### config.mk
export PLATFORM = ihp-sg13g2
export DESIGN_NAME = truth_table_capture
export DESIGN_NICKNAME = d
export VERILOG_FILES = /design/src/rtl/truth_table_capture_pkg.sv /design/src/rtl/truth_table_capture_sig_misr.sv /design/src/rtl/truth_table_capture.sv
export SDC_FILE = /design/constraint.sdc
export NUM_CORES = 1
export LEC_CHECK = 0
export ABC_AREA = 1
export ABC_CLOCK_PERIOD_IN_PS = 7500
export BUFFER_PORTS_ARGS = -buffer_cell sg13g2_buf_1
export CAP_MARGIN = 20
export CORE_MARGIN = 20
export CORE_UTILIZATION = 41
export CTS_CLUSTER_DIAMETER = 120
export DETAILED_ROUTE_END_ITERATION = 7
export GPL_TIMING_DRIVEN = 0
export PLACE_DENSITY = 0.63
export REMOVE_ABC_BUFFERS = 1
export SYNTH_ARGS = -nofsm -noshare
export SYNTH_HDL_FRONTEND = slang
export SYNTH_SLANG_ARGS = --single-unit
### constraint.sdc
create_clock -name clk -period 7.5 [get_ports clk]
set_clock_uncertainty 0.1 [all_clocks]
set_input_delay 1.125 -clock clk [delete_from_list [all_inputs] [get_ports clk]]
set_output_delay 1.125 -clock clk [all_outputs]
set_load 0.02 [all_outputs]
### src/rtl/truth_table_capture_pkg.sv
// Shared types and signature arithmetic for the truth-table capture block.
package truth_table_capture_pkg;

  typedef enum logic [1:0] {
    S_IDLE   = 2'd0,
    S_DRIVE  = 2'd1,
    S_SAMPLE = 2'd2,
    S_DONE   = 2'd3
  } state_t;

  localparam logic [15:0] SIG_SEED = 16'hFFFF;
  localparam logic [15:0] SIG_POLY = 16'h1021;

  function automatic logic [15:0] sig_next(input logic [15:0] s, input logic [15:0] d);
    return {s[14:0], 1'b0} ^ (s[15] ? SIG_POLY : 16'h0000) ^ d;
  endfunction

endpackage

### src/rtl/truth_table_capture_sig_misr.sv
// 16-bit MISR: load reseeds, enable folds one data word into the signature.
module sig_misr
  import truth_table_capture_pkg::*;
(
  input  logic        clk,
  input  logic        rst,
  input  logic        i_load,
  input  logic        i_en,
  input  logic [15:0] i_data,
  output logic [15:0] o_sig
);

  logic [15:0] r_sig;

  always_ff @(posedge clk or posedge rst) begin
    if (rst)         r_sig <= SIG_SEED;
    else if (i_load) r_sig <= SIG_SEED;
    else if (i_en)   r_sig <= sig_next(r_sig, i_data);
  end

  assign o_sig = r_sig;

endmodule

### src/rtl/truth_table_capture.sv
// Sweeps every stimulus code into a combinational circuit, captures each
// response row into a register table and compresses the responses into a MISR.
module truth_table_capture
  import truth_table_capture_pkg::*;
#(
  parameter int N_IN  = 3,
  parameter int N_OUT = 10
) (
  input  logic             clk,
  input  logic             rst,
  input  logic             start,
  output logic [N_IN-1:0]  x,
  input  logic [N_OUT-1:0] f,
  output logic             busy,
  output logic             done,
  input  logic [N_IN-1:0]  rd_addr,
  output logic [N_OUT-1:0] rd_data,
  input  logic [15:0]      exp_sig,
  output logic [15:0]      sig,
  output logic             match
);

  localparam int ROWS = 1 << N_IN;

  state_t           r_state, w_next;
  logic [N_IN:0]    r_idx;
  logic [N_IN-1:0]  r_x;
  logic [N_OUT-1:0] r_table [ROWS];
  logic             r_match;
  logic             w_last, w_load, w_en;
  logic [15:0]      w_f_ext, w_sig;

  // idx carries one extra bit so the last-row compare cannot alias to row 0
  assign w_last  = (r_idx == (N_IN+1)'(ROWS-1));
  assign w_f_ext = 16'(f);

  always_ff @(posedge clk or posedge rst) begin
    if (rst) r_state <= S_IDLE;
    else     r_state <= w_next;
  end

  always_comb begin
    w_next = r_state;
    case (r_state)
      S_IDLE:   if (start) w_next = S_DRIVE;
      S_DRIVE:  w_next = S_SAMPLE;
      S_SAMPLE: w_next = w_last ? S_DONE : S_DRIVE;
      S_DONE:   w_next = S_IDLE;
      default:  w_next = S_IDLE;
    endcase
  end

  always_comb begin
    busy   = (r_state == S_DRIVE) || (r_state == S_SAMPLE);
    done   = (r_state == S_DONE);
    w_load = (r_state == S_IDLE) && start;
    w_en   = (r_state == S_SAMPLE);
  end

  always_ff @(posedge clk or posedge rst) begin
    if (rst) begin
      r_idx   <= '0;
      r_x     <= '0;
      r_match <= 1'b0;
      for (int i = 0; i < ROWS; i++) r_table[i] <= '0;
    end else begin
      case (r_state)
        S_IDLE:   if (start) r_idx <= '0;
        S_DRIVE:  r_x <= r_idx[N_IN-1:0];
        S_SAMPLE: begin
          r_table[r_idx[N_IN-1:0]] <= f;
          if (!w_last) r_idx <= r_idx + (N_IN+1)'(1);
        end
        S_DONE:   r_match <= (w_sig == exp_sig);
        default:  ;
      endcase
    end
  end

  sig_misr u_misr (
    .clk    (clk),
    .rst    (rst),
    .i_load (w_load),
    .i_en   (w_en),
    .i_data (w_f_ext),
    .o_sig  (w_sig)
  );

  assign x       = r_x;
  assign sig     = w_sig;
  assign match   = r_match;
  assign rd_data = r_table[rd_addr];

endmodule

==> results of run 1 <==
## critical path, delay by kind of cell
family          cells  cell delay (ps)
compound gates      4              280
buf+inv             8             1260
simple gates        1               70
## registers in the layout, summed over array words and instances, names as in the netlist
signal        flops
x                 3
match             1
r_idx             4
r_state           2
u_misr.o_sig     16
r_table          80
## worst paths after layout
path                             from     endpoint  cells past startpoint
min in group asynchronous         rst  r_table[73]                      3
max                        rd_addr[2]   rd_data[1]                     13
min reg2reg                r_table[8]   r_table[8]                      2
max reg2reg                r_state[1]  r_table[51]                      9
min                        r_table[8]   r_table[8]                      2
max in group asynchronous         rst  r_table[18]                      6
## power breakdown
| part | total [mW] | internal, mW | switching [mW] |
|---|---|---|---|
| Clock | 0.487 | 0.322 | 0.164 |
| Sequential | 1.12 | 1.05 | 0.0745 |
| Combinational | 0.418 | 0.160 | 0.258 |
## cells by family (layout without fill, tap and decap cells)
| logic type | Yosys count | after routing | synth area share [%] |
|---|---|---|---|
| AO/OA/AOI/OAI | 197 | 197 | 19.3 |
| AND/OR/NAND/NOR | 163 | 163 | 13.6 |
| buffers and inverters | 93 | 222 | 7.42 |
| multiplexers | 10 | 10 | 1.93 |
| flip-flops | 106 | 106 | 55.3 |
| XOR/XNOR | 16 | 16 | 2.47 |
## metrics by stage
step / utilization [%] / cells / hold slack, ps
6_report: 48.7 / 714 / 186
5_1_grt: 48.7 / 714 / 197
3_5_place_dp: 45.2 / 691 / 172
2_1_floorplan: - / 551 / 160
3_3_place_gp: 42.7 / 614 / 175
4_1_cts: 48.7 / 714 / 190
## cell usage after synthesis (all sizes together)
master	instances	area, um2
o21ai	122	1110
dfrbpq	106	5190
nand2	95	700
a21oi	64	581
inv	59	336
nor2	36	272
buf	34	361
nand2b	12	114
nor2b	12	116
a22oi	10	108
mux2	10	181
xor2	9	131
xnor2	7	102
nand3	6	54.4
nor3	2	18.1
a21o	1	12.7
## cells in the final DEF (no fill, tap or decap), drive strengths merged, types with 2 or more instances in the layout
master / count
xor2: 9
a21oi: 64
nor3: 2
o21ai: 122
nand2b: 12
dfrbpq: 106
buf: 157
inv: 65
a22oi: 10
nor2b: 12
nand2: 95
nor2: 36
mux2: 10
nand3: 6
xnor2: 7
## routing by layer
layer   part of all wire [%]  GRT usage (%)
Metal2                    49           18.3
Metal3                    48           13.5
Metal4                   3.0              0
Metal5                     0              0
## area by class of cell
cell class | count | area [um2] | share of cell area [%]
Sequential cell | 106 | 5190 | 48.0
Clock inverter | 6 | 32.7 | 0.302
Timing Repair Buffer | 140 | 1020 | 9.39
Clock buffer | 17 | 749 | 6.92
Inverter | 59 | 336 | 3.10
Multi-Input combinational cell | 386 | 3500 | 32.3
==> impl_metrics.ini, run 1 <==
[clock_tree]
clkTransAtPathRegs_ps = 30
cts_max_level = 4
cts_hold_buf = 0
cts_tree = built
cts.sinks = 106
clk_latency_ps = 300
cts_made_buffers = 17
postCtsSetupBuffers = 0
cts_buffer_depth = 2
root_buffer = buf_8
cts_resized = 0

[min_path]
hold_class = register to register

[setup_path]
worstPathRequired_ps = 6270
crit_path_top_delay_cell = buf_1
max_stage_delay_ps = 260
path_max_fanout = 8
rrSetupSlack_ps = 5830
critPathCaptureType = output port
cp_cell_sequence = buf_1 > buf_1 > buf_1 > inv_1 > buf_1 > buf_1 > buf_1 > a21oi_1 > o21ai_1 > o21ai_1 > nor2_1 > a21oi_1 > buf_1
crit_path_frequent_cell = buf_1
setup.worst_path.start_class = primary input
cp_data_arrival_time_ps = 2750
critical_path_class = primary input to output port

[grt]
grt_pass1_vias = 4512
grt_max_degree = 17
antenna_found_initial = 0
grt_pass1_wl_um = 31600
grt_usage_pct = 7.84
gr-total-overflow = 0

[routing]
ant_nets = 0
wl_per_cell_um = 29.0
wl_metal4_um = 631
drt_iter0_markers = 207
drcViolationCount = 0
vias = 4456
wl_metal2_um = 10100
firstDrtPassIters = 4
metal3_wirelength_um = 10000
viasPerCell = 6.24
drt_wl_total_um = 20700

[sta]
slew_violations = 0
relSlewSlack_pct = 89.7
setup_viol_count_final = 0
fmax_mhz = 252
rsz0062_at_grt = false
tns_ps = 0
hold_viol = 0
fin_crit_ps = 3970
setup_slack_ps = 3530
fin_crit_sh_pct = 53.0
tightest_slew_ps = 259
drv_fanout = 1

[die]
nWellTaps = 0
ios = 64
fp.dieW_um = 191
fp.dieH_um = 191
num_rows = 39
initial_core_util_pct = 42.3
dieArea_mm2 = 0.0366
core_mm2 = 0.0222

[cells_and_area]
num-fill-cells = 1307
syn_to_final_growth_pct = 15.3
design_area_mm2 = 0.0108
drive_gt1_share_pct = 3.92
insertedDiodeCount = 0
nets = 742

[flow_run]
max-cap-violations = 0

[yosys]
seq_area_frac_synth_pct = 55.3
mappedNetlistArea_mm2 = 0.00939
yosys_warnings = 1
synth_seq_cells = 106
syn_inst = 585
synth_cell_type_count = 25
avgSynthCellArea_um2 = 16.0

[place]
place.gp.congestion = 0.561
postPlaceCellArea_mm2 = 0.0100
hpwl_um = 15700
place_ws_ps = 3540
io_buffers = 63

[outcome]
status = finished, violations left
violations = max-fanout violations

[pwr]
p_per_area_mw_per_mm2 = 187
peakVddDrop_v = 0.00423
p_leak_nw = 772
power_mw = 2.03
No activity file was read; power rests on OpenSTA's default activity.
==> inputs of run 2 (changes only) <==
--- a/config.mk
+++ b/config.mk
@@ -6,7 +6,7 @@
 export NUM_CORES = 1
 export LEC_CHECK = 0
 export ABC_AREA = 1
-export ABC_CLOCK_PERIOD_IN_PS = 7500
+export ABC_CLOCK_PERIOD_IN_PS = 3240
 export BUFFER_PORTS_ARGS = -buffer_cell sg13g2_buf_1
 export CAP_MARGIN = 20
 export CORE_MARGIN = 20
@@ -14,7 +14,7 @@
 export CTS_CLUSTER_DIAMETER = 120
 export DETAILED_ROUTE_END_ITERATION = 7
 export GPL_TIMING_DRIVEN = 0
-export PLACE_DENSITY = 0.63
+export PLACE_DENSITY = 0.65
 export REMOVE_ABC_BUFFERS = 1
 export SYNTH_ARGS = -nofsm -noshare
 export SYNTH_HDL_FRONTEND = slang
==> constraint.sdc (replaced) <==
create_clock -name clk -period 3.24 [get_ports clk]
set_clock_uncertainty 0.1 [all_clocks]
set_input_delay 0.486 -clock clk [delete_from_list [all_inputs] [get_ports clk]]
set_output_delay 0.486 -clock clk [all_outputs]
set_load 0.02 [all_outputs]
==> run 2 against run 1 <==
Against the previous run:
- the flow still finishes with violations (max-fanout violations)
- clock power is 130% higher
- die area unchanged
- worst hold slack got worse by 1.5 ps
- non-clock buffer count down 2
- cell area decreased by 0.13%
- sequential share of layout area up 0.064 points
- worst setup slack got worse by 2800 ps
- power up 130%
- via count hardly changed
- global-route usage barely moved
- utilization shrank 0.065 points
- combinational power increased by 130%
- critical endpoint unchanged
- largest cell class unchanged
- largest power group unchanged
==> impl_metrics.ini, run 2 (same netlist as run 1, synthesis figures left out) <==
[outcome]
status = finished, violations left
violations = max-fanout violations

[cells_and_area]
top_register = r_table
layout_commonest_cell = buf_1
multiInputGateArea_mm2 = 0.00350
design_area_mm2 = 0.0108
num-fill-cells = 1308
ff_latch_area_mm2 = 0.00519
mostFrequentLayoutCells = buf_1, o21ai_1, dfrbpq_1
nets = 740
drive_gt1_share_pct = 3.93
insertedDiodeCount = 0
largest_reg_flops = 80
utilization_pct = 48.7
syn_to_final_growth_pct = 15.2

[pwr]
peakVddDrop_v = 0.00571
power_mw = 4.70
p_per_area_mw_per_mm2 = 435
p_leak_nw = 773

[grt]
grt_pass1_wl_um = 31800
gr-total-overflow = 0
antenna_found_initial = 0
grt_pass1_vias = 4669
grt_usage_pct = 7.82
grt_max_degree = 17

[die]
fp.dieH_um = 191
ios = 64
dieArea_mm2 = 0.0366
initial_core_util_pct = 42.3
num_rows = 39
core_mm2 = 0.0222
nWellTaps = 0
fp.dieW_um = 191

[sta]
tightest_slew_ps = 268
rsz0062_at_grt = false
whs_ps = 184
fin_crit_sh_pct = 78.4
relSlewSlack_pct = 89.3
drv_fanout = 1
setup_viol_count_final = 0
fin_crit_ps = 2540
fmax_mhz = 394
hold_viol = 0
tns_ps = 0
slew_violations = 0

[clock_tree]
cts.sinks = 106
postCtsSetupBuffers = 0
cts_hold_buf = 0
cts_tree = built
cts_resized = 0
root_buffer = buf_8
clk_latency_ps = 310
cts_buffer_depth = 2
cts_max_level = 4
cts_made_buffers = 17
clkTransAtPathRegs_ps = 30

[routing]
drt_iter0_markers = 206
drcViolationCount = 0
viasPerCell = 6.26
wl_per_cell_um = 29.2
drt_wl_total_um = 20800
ant_nets = 0
vias = 4455
firstDrtPassIters = 4

[setup_path]
critical_path_class = primary input to output port
critPathCaptureType = output port
cp_data_arrival_time_ps = 1950
r2r_start = r_state[1]
rrSetupSlack_ps = 1560
path_max_fanout = 8
critPathLaunch = rd_addr[2]
worstPathRequired_ps = 2650
setup.worst_path.start_class = primary input

[flow_run]
max-cap-violations = 0

[place]
postPlaceCellArea_mm2 = 0.0100
io_buffers = 63
hpwl_um = 15600
place.gp.congestion = 0.560

[min_path]
hold_class = register to register
worstHoldStart = r_idx[3]
run 2: cell types whose count changed in the layout (fill, tap and decap cells not counted):
cell	delta
buf_1	-2
run 2: worst max-delay path, cell delays in order:
cell	delay, ps
buf_1	50
buf_1	150
buf_1	220
inv_1	110
buf_1	190
buf_1	210
a21oi_1	110
o21ai_1	70
o21ai_1	50
nor2_1	50
a21oi_1	100
buf_1	150
run 2: layout make-up:
type                    count  area share [%]
flip-flops and latches    106            48.0
inverters                  59            3.11
multi-input cells         386            32.4
repair buffers            138            9.26
clock inverters             6           0.302
clock buffers              17            6.93
run 2: routing by layer:
layer	vias up	routed length, um	global-route usage, %
Metal5	-	0	0
Metal1	2266	-	-
Metal2	2120	10200	17.8
Metal4	0	310	0
Metal3	69	10300	13.9
run 2: worst paths after layout:
kind | to | cells after the start
worst max-delay path | rd_data[1] | 12
worst min-delay path | r_state[1] | 1
worst max register to register | r_table[51] | 9
worst min register to register | r_state[1] | 1
max in group asynchronous | r_table[42] | 6
min in group asynchronous | r_table[52] | 4
run 2: through the flow:
stage	setup WS, ps	instances
6_report	700	712
5_1_grt	513	712
4_1_cts	698	712
3_5_place_dp	705	689
3_3_place_gp	-106	614
2_1_floorplan	624	551
run 2: power breakdown:
group	total, mW	switching (mW)	internal, mW
clock network	1.13	0.385	0.745
registers	2.61	0.179	2.43
logic	0.965	0.595	0.370
total	4.70	1.16	3.54
==> inputs of run 3 (changes only) <==
--- a/config.mk
+++ b/config.mk
@@ -5,8 +5,8 @@
 export SDC_FILE = /design/constraint.sdc
 export NUM_CORES = 1
 export LEC_CHECK = 0
-export ABC_AREA = 1
-export ABC_CLOCK_PERIOD_IN_PS = 3240
+export ABC_AREA = 0
+export ABC_CLOCK_PERIOD_IN_PS = 2100
 export BUFFER_PORTS_ARGS = -buffer_cell sg13g2_buf_1
 export CAP_MARGIN = 20
 export CORE_MARGIN = 20
==> constraint.sdc (replaced) <==
create_clock -name clk -period 2.1 [get_ports clk]
set_clock_uncertainty 0.1 [all_clocks]
set_input_delay 0.315 -clock clk [delete_from_list [all_inputs] [get_ports clk]]
set_output_delay 0.315 -clock clk [all_outputs]
set_load 0.02 [all_outputs]
==> run 3 against run 2 <==
Against the previous run:
- the run still ends with max-fanout violations unresolved
- final cell count shrank 33%
- sequential share of layout area grew 1.7 points
- register-to-register slack lost 1400 ps
- count of clock-buffer cells in the layout is the same
==> impl_metrics.ini, run 3 <==
[setup_path]
critical_path_class = primary input to output port
setup.worst_path.start_class = primary input
critPathCaptureType = output port
cp_data_arrival_time_ps = 1520
r2r_cells = 7
path_max_fanout = 8
worstPathRequired_ps = 1680

[routing]
vias = 3128
viasPerCell = 6.54
wl_metal4_um = 94
drcViolationCount = 0
wl_per_cell_um = 36.2
metal3_wirelength_um = 8470
firstDrtPassIters = 4
wl_metal2_um = 8710
drt_iter0_markers = 129
drt_wl_total_um = 17300
ant_nets = 0

[die]
dieArea_mm2 = 0.0360
num_rows = 38
fp.dieH_um = 190
initial_core_util_pct = 42.9
nWellTaps = 0
ios = 64
core_mm2 = 0.0214
fp.dieW_um = 190

[sta]
setup_slack_ps = 165
fin_crit_ps = 1940
hold_viol = 0
slew_violations = 0
rsz0062_at_grt = false
fmax_mhz = 517
drv_fanout = 1
relSlewSlack_pct = 85.0
fin_crit_sh_pct = 92.2
setup_viol_count_final = 0
tns_ps = 0
tightest_slew_ps = 376

[cells_and_area]
nets = 506
mostFrequentLayoutCells = buf_1, dfrbpq_1, mux2_1
design_area_mm2 = 0.0104
drive_gt1_share_pct = 5.86
largest_reg_flops = 80
top_register = r_table
syn_to_final_growth_pct = 13.5
num-fill-cells = 1180
insertedDiodeCount = 0
layout_commonest_cell = buf_1

[yosys]
syn_inst = 374
synth_seq_cells = 106
synth.most_common_cell = dfrbpq_1
synth_top_area_share_pct = 56.5
yosys-top-cells-area = dfrbpq_1, mux2_1, mux4_1, xor2_1, inv_1
synth_commonest_cells = dfrbpq_1, mux2_1, inv_1
seq_area_frac_synth_pct = 56.5
synth_ff_type = dfrbpq_1
mappedNetlistArea_mm2 = 0.00920
avgSynthCellArea_um2 = 24.6
yosys_warnings = 1
synth_area_leader_cell = dfrbpq_1
synth_cell_type_count = 27

[outcome]
status = finished, violations left
violations = max-fanout violations

[clock_tree]
cts_buffer_depth = 2
clk_latency_ps = 290
postCtsSetupBuffers = 0
cts_made_buffers = 17
clkTransAtPathRegs_ps = 30
cts_tree = built
cts_max_level = 4
root_buffer = buf_8
cts.sinks = 106

[grt]
grtUsagemetal4_pct = 0
grt_busiest_layer = Metal2
grt_usage_pct = 6.59
antenna_found_initial = 0
gr-usage-metal2_pct = 15.2
gr-total-overflow = 0
grt_pass1_wl_um = 26300
gr-usage-metal3_pct = 11.5
grt_max_degree = 17
grt_pass1_vias = 3633

[place]
io_buffers = 63
postPlaceCellArea_mm2 = 0.00965
hpwl_um = 13000
place_ws_ps = -17.1
place.gp.congestion = 0.543

[pwr]
p_leak_nw = 756
p_per_area_mw_per_mm2 = 682
peakVddDrop_v = 0.00576

[min_path]
hold_class = primary input to register
worstHoldPathCells = 2

[flow_run]
max-cap-violations = 0
-- run 3: metrics by stage --
step / hold WS (ps) / std cells / utilization, % / total power, mW
2_1_floorplan: 168 / 343 / - / 4.97
3_3_place_gp: 176 / 406 / 43.3 / 5.37
3_5_place_dp: 175 / 455 / 45.0 / 5.41
4_1_cts: 107 / 478 / 48.7 / 7.16
5_1_grt: 83.7 / 478 / 48.7 / 7.40
6_report: 114 / 478 / 48.7 / 7.12
-- run 3: cell type report --
type / count / area (um2) / area share (%)
Multi-Input combinational cell: 207 / 3480 / 33.4
Sequential cell: 106 / 5190 / 49.8
Clock buffer: 17 / 749 / 7.18
Timing Repair Buffer: 112 / 816 / 7.82
Clock inverter: 6 / 32.7 / 0.313
Inverter: 30 / 163 / 1.56
-- run 3: what timing repair did --
action	in CTS	in global routing
hold endpoints to repair	0	0
cloned	0	0
gates resized for setup	1	1
endpoints found under the setup margin	2	3
hold buffers	0	0
-- run 3: worst paths after layout --
path | start | endpoint | slack, ps
worst max register to register | r_state[1] | r_table[39] | 190
worst max-delay path | rd_addr[0] | rd_data[0] | 160
max in group asynchronous | rst | u_misr.o_sig[6] | 1040
worst min-delay path | f[3] | r_table[3] | 110
worst min register to register | x[2] | x[2] | 180
min in group asynchronous | rst | r_table[60] | 540
-- run 3: power breakdown --
group / switching, mW / internal [mW]
Combinational: 0.613 / 0.702
Clock: 0.588 / 1.15
Sequential: 0.310 / 3.75
-- run 3: kinds of logic after synthesis --
logic type	Yosys count	share of synthesized area, %
muxes	111	26.2
DFF	106	56.5
buffers and inverters	61	5.70
and+or+nand+nor	42	4.46
xor gates and xnor gates	28	4.42
AOI/OAI and AO/OA	26	2.72
-- run 3: critical path: stages --
cell    delay [ps]
buf_1           60
buf_1          290
buf_2          310
mux4_1         290
mux2_1         140
buf_1          120
-- run 3: per-layer routing --
metal | vias to the layer above | share of wire, %
Metal5 | - | 0.041
Metal4 | 2 | 0.54
Metal3 | 33 | 49
Metal2 | 1482 | 50
Metal1 | 1611 | -
